$ cat src/rtl/mem_stage.sv
// MEM-stage data-memory access controller.
// Lane steering, load formatting and a req/ack memory handshake with timeout.
module mem_stage #(
  parameter int TIMEOUT = 64
) (
  input  logic        clk,
  input  logic        rst_n,
  input  logic        breakpoint,
  input  logic        exmem_memread,
  input  logic        exmem_memwrite,
  input  logic [1:0]  exmem_size,
  input  logic        exmem_unsigned,
  input  logic [31:0] exmem_alu_out,
  input  logic [31:0] exmem_wdata,
  output logic        dm_req,
  output logic        dm_we,
  output logic [31:0] dm_addr,
  output logic [3:0]  dm_be,
  output logic [31:0] dm_wdata,
  input  logic        dm_ack,
  input  logic [31:0] dm_rdata,
  output logic [31:0] mem_dout,
  output logic        mem_stall,
  output logic        mem_misalign,
  output logic        mem_err
);

  localparam int CW = (TIMEOUT > 2) ? $clog2(TIMEOUT) : 1;
  localparam logic [CW-1:0] CNT_MAX = CW'(TIMEOUT - 1);

  typedef enum logic [1:0] {
    IDLE = 2'd0,
    BUSY = 2'd1,
    DONE = 2'd2
  } state_t;

  state_t state_q, state_d;
  logic [CW-1:0] cnt_q, cnt_d;
  logic        dm_req_q, dm_req_d;
  logic        dm_we_q, dm_we_d;
  logic [31:0] dm_addr_q, dm_addr_d;
  logic [3:0]  dm_be_q, dm_be_d;
  logic [31:0] dm_wdata_q, dm_wdata_d;
  logic [31:0] mem_dout_q, mem_dout_d;
  logic        mis_q, mis_d;
  logic        err_q, err_d;
  logic        ld_q, ld_d;
  logic [1:0]  lo_q, lo_d;
  logic [1:0]  sz_q, sz_d;
  logic        uns_q, uns_d;

  logic        aligned, mem_op, acc, start, expired;
  logic [3:0]  be_w;
  logic [31:0] wd_w;

  function automatic logic [31:0] fmt(
    input logic [31:0] rd,
    input logic [1:0]  lo,
    input logic [1:0]  sz,
    input logic        uns
  );
    logic [7:0]  b;
    logic [15:0] h;
    b = rd[{lo, 3'b000} +: 8];
    h = lo[1] ? rd[31:16] : rd[15:0];
    unique case (1'b1)
      sz == 2'b00: fmt = {{24{~uns & b[7]}}, b};
      sz == 2'b01: fmt = {{16{~uns & h[15]}}, h};
      default:     fmt = rd;
    endcase
  endfunction

  always_comb begin
    aligned = 1'b1;
    be_w    = 4'b1111;
    wd_w    = exmem_wdata;
    unique case (exmem_size)
      2'b00: begin
        be_w = 4'b0001 << exmem_alu_out[1:0];
        wd_w = {4{exmem_wdata[7:0]}};
      end
      2'b01: begin
        aligned = ~exmem_alu_out[0];
        be_w    = 4'b0011 << {exmem_alu_out[1], 1'b0};
        wd_w    = {2{exmem_wdata[15:0]}};
      end
      default: aligned = (exmem_alu_out[1:0] == 2'b00);
    endcase
  end

  assign mem_op  = exmem_memread | exmem_memwrite;
  assign acc     = mem_op & aligned;
  assign start   = acc & ~breakpoint;
  assign expired = (cnt_q == CNT_MAX);

  always_ff @(posedge clk or negedge rst_n) begin
    if (!rst_n) begin
      state_q    <= IDLE;
      cnt_q      <= '0;
      dm_req_q   <= 1'b0;
      dm_we_q    <= 1'b0;
      dm_addr_q  <= '0;
      dm_be_q    <= '0;
      dm_wdata_q <= '0;
      mem_dout_q <= '0;
      mis_q      <= 1'b0;
      err_q      <= 1'b0;
      ld_q       <= 1'b0;
      lo_q       <= '0;
      sz_q       <= '0;
      uns_q      <= 1'b0;
    end else begin
      state_q    <= state_d;
      cnt_q      <= cnt_d;
      dm_req_q   <= dm_req_d;
      dm_we_q    <= dm_we_d;
      dm_addr_q  <= dm_addr_d;
      dm_be_q    <= dm_be_d;
      dm_wdata_q <= dm_wdata_d;
      mem_dout_q <= mem_dout_d;
      mis_q      <= mis_d;
      err_q      <= err_d;
      ld_q       <= ld_d;
      lo_q       <= lo_d;
      sz_q       <= sz_d;
      uns_q      <= uns_d;
    end
  end

  always_comb begin
    state_d = state_q;
    unique case (state_q)
      IDLE:    if (start) state_d = BUSY;
      BUSY:    if (dm_ack || expired) state_d = DONE;
      DONE:    if (!breakpoint) state_d = IDLE;
      default: state_d = IDLE;
    endcase
  end

  always_comb begin
    cnt_d      = cnt_q;
    dm_req_d   = dm_req_q;
    dm_we_d    = dm_we_q;
    dm_addr_d  = dm_addr_q;
    dm_be_d    = dm_be_q;
    dm_wdata_d = dm_wdata_q;
    mem_dout_d = mem_dout_q;
    mis_d      = 1'b0;
    err_d      = err_q;
    ld_d       = ld_q;
    lo_d       = lo_q;
    sz_d       = sz_q;
    uns_d      = uns_q;
    unique case (state_q)
      IDLE: begin
        cnt_d = '0;
        if (start) begin
          dm_req_d   = 1'b1;
          dm_we_d    = exmem_memwrite;
          dm_addr_d  = {exmem_alu_out[31:2], 2'b00};
          dm_be_d    = exmem_memwrite ? be_w : 4'b0000;
          dm_wdata_d = wd_w;
          ld_d       = exmem_memread;
          lo_d       = exmem_alu_out[1:0];
          sz_d       = exmem_size;
          uns_d      = exmem_unsigned;
        end else if (mem_op && !aligned && !breakpoint) begin
          mis_d = 1'b1;
          if (exmem_memread) mem_dout_d = '0;
        end
      end
      BUSY: begin
        cnt_d = cnt_q + 1'b1;
        // ack beats a simultaneous timeout
        if (dm_ack) begin
          dm_req_d = 1'b0;
          if (ld_q) mem_dout_d = fmt(dm_rdata, lo_q, sz_q, uns_q);
        end else if (expired) begin
          dm_req_d   = 1'b0;
          mem_dout_d = '0;
          err_d      = 1'b1;
        end
      end
      default: ;
    endcase
  end

  assign mem_stall    = (state_q == BUSY) | ((state_q == IDLE) & acc);
  assign dm_req       = dm_req_q;
  assign dm_we        = dm_we_q;
  assign dm_addr      = dm_addr_q;
  assign dm_be        = dm_be_q;
  assign dm_wdata     = dm_wdata_q;
  assign mem_dout     = mem_dout_q;
  assign mem_misalign = mis_q;
  assign mem_err      = err_q;

endmodule

$ cat config.mk
export PLATFORM = asap7
export DESIGN_NAME = mem_stage
export DESIGN_NICKNAME = d
export VERILOG_FILES = /design/src/rtl/mem_stage.sv
export SDC_FILE = /design/constraint.sdc
export NUM_CORES = 1
export LEC_CHECK = 0
export BUFFER_PORTS_ARGS = -buffer_cell BUFx2_ASAP7_75t_R
export CORE_MARGIN = 1
export CORE_UTILIZATION = 48
export CORNER = TC
export DETAILED_ROUTE_END_ITERATION = 7
export GPL_TIMING_DRIVEN = 0
export PLACE_DENSITY = 0.78
export REMOVE_ABC_BUFFERS = 1
export SLEW_MARGIN = 0
export SYNTH_ARGS = -nofsm -noshare
export SYNTH_HDL_FRONTEND = slang
export SYNTH_SLANG_ARGS = --single-unit
$ cat constraint.sdc
# times in ps, capacitances in fF
create_clock -name clk -period 290 [get_ports clk]
set_input_delay 43.5 -clock clk [delete_from_list [all_inputs] [get_ports clk]]
set_output_delay 43.5 -clock clk [all_outputs]
set_load 0.5 [all_outputs]
---- After elaboration in Yosys (flattened, before gate mapping) ----
Cells that the tools add are included.
storage, ports and cells
  bits of input ports ..................... 105
  output and inout port bits .............. 105
  bits in registers ....................... 116
  word-level logic and storage cells ...... 82
cells by class
  mux-type cells .......................... 25
  reduce and logical (&&, ||, !) cells .... 15
  bitwise operators ....................... 11
  shift-type cells ........................ 3
  equality and inequality tests ........... 13
  add/sub/neg operators ................... 1
operator list
  cell                 count
  $mux 32              6
  $pmux 32 s2          3
  $shiftx 32x6->8      1
  $mux 16              1
  $ne 2x2->1 const B   6
  $pmux 6 s2           1
  $reduce_and 3->1     3
  $logic_not 2->1      4
  $pmux 4 s2           1
  $add 6x1->6 const B  1
  $eq 2x1->1 const B   3
  $eq 6x6->1 const B   1
  $mux 1               6
  $mux 2               3
  $ne 3x3->1 const B   2
  $pmux 2 s3           1
  $reduce_and 6->1     1
  $and 1x1->1          5
  $mux 4               1
  $not 1->1            4
  $pmux 1 s2           2
  $shl 1x2->4 const A  1
  $shl 2x2->4 const A  1
  $eq 2x2->1 const B   1
  other kinds (6)      9

---- Depth between registers and ports, before layout ----
Gate-level depths: netlist (run 1).
  depth after elaboration ................. 8
  mapped depth ............................ 8
  depth with buffers taken out ............ 5

---- Worst setup path after synthesis (run 1) ----
Ideal clock, no wire load.
  path type ............................... register to register
  start point ............................. reg cnt_q[2]
  end point ............................... reg mem_dout_q[2], in the netlist mem_dout[2]
  slack ................................... -6.2 ps
  library setup time ...................... 22.2 ps
  required time ........................... 267.8 ps
  arrival time ............................ 274.0 ps
  stages on the path, launching flop included .. 8
  clock period less this slack ............ 296.2 ps
  buffers on the path ..................... 2
  cells stage by stage .................... DFFASRHQNx1 -> OR4x1 -> OR3x2 -> AO221x1 -> BUFx3 -> BUFx6f -> AND2x2 -> AOI21x1
between the ends
  longest elaborated chain between the ends .. 3
RTL lines
  element                     RTL line  RTL
  start, declared             38        logic [CW-1:0] cnt_q, cnt_d;
  start signal, assigned      114       cnt_q <= cnt_d;
  $eq 6x6->1                  94        assign expired = (cnt_q == CNT_MAX);
  $ne 3x3->1 (no line)        -
  $reduce_and 6->1 (no line)  -
  end signal, assigned        120       mem_dout_q <= mem_dout_d;
  end, declared               44        logic [31:0] mem_dout_q, mem_dout_d;
Every way passes these cells.
A chain may end at the register's enable or synchronous reset.

---- Final worst setup path (run 1) ----
  start point ............................. reg cnt_q[1]
  end point ............................... reg mem_dout_q[29], in the netlist mem_dout[29]
Same word-level chain as after synthesis.

==> results of run 1 <==
layer usage:
layer / vias to the layer above / share of wire, % / global-route usage, %
M1: 2980 / - / -
M2: 4285 / 33 / 24.4
M5: 2 / 4.4 / 3.00
M7: - / 0.13 / 0.183
M6: 2 / 0 / 0
M3: 611 / 47 / 21.9
M4: 113 / 15 / 5.89
synth_stat cells (5+ instances only):
master,n
AND2x2,61
AND3x1,5
AND4x1,19
AO21x1,69
AO221x1,8
AO32x1,8
AOI21x1,49
BUFx2,33
BUFx3,9
DFFASRHQNx1,116
INVx1,153
NAND2x1,71
NOR2x1,16
OA211x2,30
OA21x2,18
OA222x2,8
OR4x1,7
flip-flops by register name, indices dropped and copies added, names as in the netlist, 2 cells and up:
register,count
dm_wdata,32
mem_dout,32
dm_addr,30
cnt_q,6
dm_be,4
lo_q,2
state_q,2
sz_q,2
power by group:
group          total (W)  switching [W]  internal, W  leakage [nW]
Clock           0.000546       0.000227     0.000320          7.61
Sequential      0.000919       0.000124     0.000794          20.0
Combinational    0.00117       0.000553     0.000619          69.7
Total            0.00264       0.000904      0.00173          97.3
per-stage QoR:
step	total power, W	area (µm²)	setup WS (ps)	TNS (ps)
finish	0.00264	129	-1.70	-3.13
detailed placement	0.00197	114	-180	-13890
CTS	0.00260	128	-7.83	-118
global route	0.00273	129	-8.68	-106
global placement	0.00195	113	-261	-24153
floorplan	0.00158	94.6	-163	-14665
final timing paths:
path | start | end | cells past startpoint
min in group asynchronous | rst_n | mem_dout[5] | 4
max reg2reg | cnt_q[1] | mem_dout[29] | 8
max in group asynchronous | rst_n | dm_addr[29] | 5
min | exmem_wdata[12] | dm_wdata[12] | 4
min reg2reg | mem_err | mem_err | 1
max | cnt_q[1] | mem_dout[29] | 8
timing repair:
action | CTS | global route
hold buffers | 61 | 3
endpoints found under the setup margin | 107 | 48
endpoints found under the hold margin | 86 | 3
pin swaps | 5 | 1
setup buffers | 24 | 11
resized for setup | 19 | 13
gates cloned | 3 | 1
cells by family (layout without fill, tap and decap cells):
kind of cell	Yosys count	after routing	synth area share [%]
simple gates	188	190	18.1
flops	116	116	47.1
compound gates	199	200	23.4
other cells	2	118	0.0937
buf+inv	201	500	11.4
worst max-delay path: cells and delay by family, from the launching register on:
kind | cells | cell delay (ps)
and+or+nand+nor | 3 | 113
buffers and inverters | 3 | 70
DFF | 1 | 67
AOI/OAI and AO/OA | 2 | 29
cell type report:
type	count	area [µm²]	share of cell area, %
clock inverters	11	1.09	0.845
multi-input cells	390	39.6	30.6
flip-flops and latches	116	44.0	34.0
inverters	154	6.82	5.27
clock buffers	21	4.18	3.23
repair buffers	314	25.6	19.8
well taps	102	2.97	2.30
tie cells	118	5.16	3.99
==> impl_metrics.ini, run 1 <==
[final_layout]
final_cells = 1226
drive_gt1_share_pct = 42.9
final_common_cell = BUFx2
layout_common_cells = 267 x BUFx2, 150 x INVx1, 116 x DFFASRHQNx1, 116 x TIEHIx1, 70 x NAND2x1
fillerInstances = 996
final_util_pct = 67.7
area_growth_pct = 38.6
diodes = 0
fin_nets = 1216

[hold_path]
hp-class = in2reg

[timing]
tightest_slew_ps = 143
fin_hold_ws_ps = 5.38
rsz0062_at_grt = true
fin_worst_skew_ps = 4.74
finalMaxSlewViolations = 0
finalHoldViolCount = 0
fmax_mhz = 3430
setup_ws_ps = -1.70
max_slew_margin_pct = 55.4
period_share_pct = 101
setup-violations-final = 5
min_period_ps = 292

[floorplan]
dieArea_um2 = 254
initial_core_util_pct = 48.9
coreArea_um2 = 191
die_x_um = 15.9
io_pins = 210
chipHeight_um = 15.9
num_rows = 51

[job]
drv_cap = 0

[global_route]
track_usage_pct = 11.2
grt_pass1_vias = 7431
grt_max_degree = 46
overflow = 0
grt_pass1_wl_um = 3610

[power_and_ir_drop]
power.density_mw_per_mm2 = 20400
p_leak_nw = 97.3
ir_worst_vdd_v = 0.00737

[outcome]
violations = setup timing
status = finished, violations left

[setup_path]
path_class = reg2reg
cpPeakStageDelay_ps = 67
cp_max_fo = 5
worstPathCellList = OR4x1 > OR3x2 > AOI221x1 > BUFx3 > BUFx6f > BUFx3 > AND4x1 > AOI21x1
crit_path_top_delay_cell = DFFASRHQNx1
cp.arrival_ps = 365
critPathLaunchType = register
crit_top_cell = BUFx3
cp.required_ps = 363
end_kind = register
ff2ff_setup_slack_ps = -2

[synthesis]
netlist_instances = 706
async_reset_ff_share_pct = 100
yosysTopAreaCell = DFFASRHQNx1
ys.flop_type = DFFASRHQNx1
seq_area_frac_synth_pct = 47.1
synth_cell_types = 30
yosysTopAreaCellShare_pct = 47.1
synthTopCellsByArea = DFFASRHQNx1 47%, INVx1 7.2%, NAND2x1 6.7%, AO21x1 6.5%, AOI21x1 6.1%
ys_warn_count = 1
synth_area_um2 = 93.4
ys_ff_latch = 116
syn_avg_cell_area_um2 = 0.132

[clocking]
numCtsBuffers = 17
clock-sinks = 116
tritoncts = done
clock_latency_ps = 82
clockBufferDepth = 2
clk_pin_slew_ps = 15
root_buffer = BUFx4
htree_levels = 4

[detailed_routing]
vias = 7993
drt_iter0_drc = 187
detail_route.drc_violations = 0
wl_m2_um = 777
wirelength_um = 2350
dr_wl_m4_um = 361
wl_per_cell_um = 1.92
route.m3.wl_um = 1110
drt-pass1-iter-count = 4
avgViaCountPerCell = 6.52
ant_nets = 0

[placed_design]
place.gp.congestion = 0.608
hpwl_um = 1560
dp_cells = 1091
portBuffers = 207
(Power assumes the default switching activity.)
==> inputs of run 2 (changes only) <==
Settings changed: CORE_MARGIN 1 to 2.5.
==> impl_metrics.ini, run 2 (synthesis results as in run 1) <==
[outcome]
status = finished, violations left
violations = setup timing

[hold_path]
worstHoldStart = exmem_wdata[14]
holdPathStages = 4
hp-class = in2reg
holdPathEnd = dm_wdata[14]

[setup_path]
cp.required_ps = 353
r2r_start = state_q[1]
crit_path_top_delay_cell = DFFASRHQNx1
cpPeakStageDelay_ps = 71
end_kind = register
cp_max_fo = 23
worst-path-buf-inv = 4
reg2reg_depth = 8
reg2reg_to = dm_addr[12]
ff2ff_setup_slack_ps = -2
worstPathCellList = INVx2 > OR4x2 > NOR2x2 > BUFx12f > BUFx12f > BUFx12f > AND2x2 > AO21x1
cp.arrival_ps = 355
path_class = reg2reg
critPathLaunchType = register
crit_family = simple AND/OR/NAND/NOR gates
crit_top_cell = BUFx12f

[timing]
finalHoldViolCount = 0
min_period_ps = 292
period_share_pct = 101
fmax_mhz = 3420
max_slew_margin_pct = 49.8
finalMaxSlewViolations = 0
setup_ws_ps = -1.98
rsz0062_at_grt = true
tightest_slew_ps = 161
fin_worst_skew_ps = 5.30
setup-violations-final = 5

[detailed_routing]
dr_wl_m4_um = 523
wl_m2_um = 886
drt_iter0_drc = 225
wirelength_um = 2790
detail_route.drc_violations = 0
wl_per_cell_um = 2.25
ant_nets = 0
avgViaCountPerCell = 6.67
drt-pass1-iter-count = 4
vias = 8238
route.m3.wl_um = 1250

[floorplan]
die_x_um = 18.9
coreArea_um2 = 187
chipHeight_um = 18.9
dieArea_um2 = 359
num_rows = 50
io_pins = 210
initial_core_util_pct = 49.8

[placed_design]
preCtsSetupSlack_ps = -177
hpwl_um = 1890
postPlaceCellArea_um2 = 114
place.gp.congestion = 0.579
portBuffers = 207

[clocking]
root_buffer = BUFx4
clock_latency_ps = 83
numCtsBuffers = 17
clockBufferDepth = 2
tritoncts = done
htree_levels = 4
clock-sinks = 116
clk_pin_slew_ps = 16

[final_layout]
area_growth_pct = 39.4
fin_nets = 1228
drive_gt1_share_pct = 43.6
final_common_cell = BUFx2
multiInputGateArea_um2 = 39.9
fillerInstances = 961
regArea_um2 = 44.0
diodes = 0
fin_area_um2 = 130
layout_common_cells = 270 x BUFx2, 150 x INVx1, 116 x DFFASRHQNx1, 116 x TIEHIx1, 71 x NAND2x1

[global_route]
overflow = 0
grt_max_degree = 72
track_usage_pct = 8.88
grt_pass1_wl_um = 4080
grt_pass1_vias = 7473

[job]
drv_cap = 0

[power_and_ir_drop]
finalPower_w = 0.00265
ir_worst_vdd_v = 0.00627
power.density_mw_per_mm2 = 20300
p_leak_nw = 98.5
-- run 2: stage by stage --
step	TNS (ps)	utilization, %	std cells	hold WS, ps
after global placement	-23994	60.1	1082	56.2
after CTS	-8.24	68.3	1218	0.131
after floorplan	-14665	-	775	22.3
after global routing	-31.5	69.5	1236	0.0259
after detailed placement	-14117	61.0	1089	57.3
final	-6.01	69.5	1236	3.71
-- run 2: what timing repair did --
item	CTS	global route
endpoints found under the setup margin	107	73
endpoints found under the hold margin	99	6
setup buffers	31	12
pin swaps	5	6
gates cloned	3	3
resized for setup	20	14
hold buffers	63	3
-- run 2: cell type report --
class | instances | share of cell area [%]
sequential | 116 | 33.8
tap | 100 | 2.24
timing repair buffer | 325 | 20.3
clock buffer | 19 | 2.88
inverter | 154 | 5.24
clock inverter | 13 | 0.941
multi-input combinational | 391 | 30.6
tie | 118 | 3.97
-- run 2: where the power goes --
part / switching, W / total (W) / internal (W)
Combinational: 0.000579 / 0.00121 / 0.000632
Sequential: 0.000122 / 0.000917 / 0.000794
Clock: 0.000228 / 0.000518 / 0.000290
Total: 0.000930 / 0.00265 / 0.00172
-- run 2: worst reg2reg max path: cells and delay by family (launching register included) --
kind,cells,stage delay [ps]
flops,1,71
buf+inv,4,86
compound gates,1,17
simple gates,3,99
-- run 2: routing by layer --
layer  track usage [%]  vias up  part of all wire [%]
M1                   -     3007                     -
M2                17.9     4369                    32
M6                   0        0                     0
M4                6.78      116                    19
M7                   0        -                     0
M5                2.96        0                   4.4
M3                16.3      746                    45
-- run 2: worst max path at each step --
stage	startpoint	endpoint	slack, ps	cells past startpoint
after floorplan	state_q[1]	dm_wdata[10]	-163	5
after global placement	exmem_size[1]	dm_wdata[9]	-260	6
after detailed placement	exmem_size[1]	mem_dout[0]	-177	6
after CTS	state_q[0]	dm_wdata[25]	-2	6
after global routing	state_q[1]	dm_addr[12]	-6	8
final	state_q[1]	dm_addr[12]	-2	8
==> inputs of run 3 (changes only) <==
Settings changed: BUFFER_PORTS_ARGS -buffer_cell BUFx2_ASAP7_75t_R to not set, CORE_UTILIZATION 48 to 57, DONT_BUFFER_PORTS set to 1.
==> impl_metrics.ini, run 3 (synthesis results as in run 1) <==
[final_layout]
final_common_cell = BUFx2
area_growth_pct = 28.1
diodes = 0
fin_area_um2 = 120
drive_gt1_share_pct = 36.3
fillerInstances = 672
multiInputGateArea_um2 = 39.8
final_util_pct = 75.6
regArea_um2 = 44.0
fin_nets = 1102
layout_common_cells = 161 x BUFx2, 150 x INVx1, 116 x DFFASRHQNx1, 116 x TIEHIx1, 71 x NAND2x1

[timing]
fin_worst_skew_ps = 5.60
setup-violations-final = 13
min_period_ps = 296
setup_tns_ps = -40.2
tightest_slew_ps = 302
finalHoldViolCount = 2
max_slew_margin_pct = 5.62
period_share_pct = 102
fin_hold_ws_ps = -5.25
fmax_mhz = 3380
finalMaxSlewViolations = 0
rsz0062_at_grt = true
setup_ws_ps = -5.82

[floorplan]
dieArea_um2 = 317
chipHeight_um = 17.8
die_x_um = 17.8
coreArea_um2 = 158
initial_core_util_pct = 59.0
io_pins = 210
num_rows = 46

[placed_design]
portBuffers = 0
hpwl_um = 1770
place.gp.congestion = 0.564
postPlaceCellArea_um2 = 98.2

[detailed_routing]
drt-pass1-iter-count = 4
wirelength_um = 2810
detail_route.drc_violations = 0
vias = 7890
ant_nets = 0
drt_iter0_drc = 308
wl_per_cell_um = 2.55
avgViaCountPerCell = 7.16

[outcome]
status = finished, violations left
violations = hold timing, setup timing

[clocking]
numCtsBuffers = 17
htree_levels = 4
tritoncts = done
clock-sinks = 116
clockBufferDepth = 2
clk_pin_slew_ps = 15
clock_latency_ps = 83
root_buffer = BUFx4

[setup_path]
critPathLaunchType = register
path_class = reg2reg
cp.required_ps = 351
cp_max_fo = 8
cp.arrival_ps = 357
end_kind = register

[global_route]
grt_max_degree = 113
grt_util_m3_pct = 21.5
track_usage_pct = 10.3
grt_pass1_vias = 7367
grt_pass1_wl_um = 4150
overflow = 0
busiest_layer = M3
grtUsagem2_pct = 18.4
grt_use_m4_pct = 6.97

[hold_path]
hp-class = in2async

[power_and_ir_drop]
ir_worst_vdd_v = 0.00594
power.density_mw_per_mm2 = 20300
p_leak_nw = 87.3

[job]
drv_cap = 0
==> run 3: where the power goes <==
group          total (W)  internal (W)  switching, W
sequential      0.000926      0.000795      0.000130
combinational   0.000961      0.000443      0.000518
clock           0.000547      0.000335      0.000212
total            0.00243       0.00157      0.000860
==> run 3: critical path, stage by stage (launching register included) <==
cell and delay (ps):
DFFASRHQNx1 70, BUFx3 35, OR4x2 55, OR4x1 53
OA211x2 45, AOI21x1 14
==> run 3: worst paths after layout <==
path,slack [ps],to,startpoint,cells past startpoint
setup / recovery,-6,mem_dout[11],state_q[0],5
hold / removal,-5,dm_wdata[28],rst_n,3
setup reg to reg,-6,mem_dout[11],state_q[0],5
hold reg to reg,55,mem_err,mem_err,1
max in group asynchronous,184,mem_dout[15],rst_n,3
min in group clk,4,sz_q[0],exmem_size[0],3
==> run 3: area by class of cell <==
type | count | area share (%)
tie | 118 | 4.32
timing repair buffer | 197 | 13.3
clock inverter | 9 | 0.646
tap | 92 | 2.24
multi-input combinational | 393 | 33.3
clock buffer | 23 | 3.79
inverter | 154 | 5.71
sequential | 116 | 36.8
==> run 3: per-stage QoR <==
stage | setup slack, ps | power (W) | instances
floorplan | -163 | 0.00158 | 775
global placement | -241 | 0.00171 | 867
detailed placement | -147 | 0.00173 | 872
CTS | 0.140 | 0.00241 | 1092
global route | -11.1 | 0.00251 | 1102
finish | -5.82 | 0.00243 | 1102
==> run 3: routing by layer <==
metal  wire length, µm  part of all wire (%)
M2                 745                    27
M3                1370                    49
M4                 535                    19
M5                 156                   5.6
M6                   0                     0
M7                   0                     0
==> run 3: what timing repair did <==
item / in CTS / in global routing
hold endpoints to repair: 216 / 4
pin swaps: 4 / 5
setup buffers: 27 / 4
hold buffers: 158 / 4
endpoints found under the setup margin: 106 / 70
cloned: 4 / 2
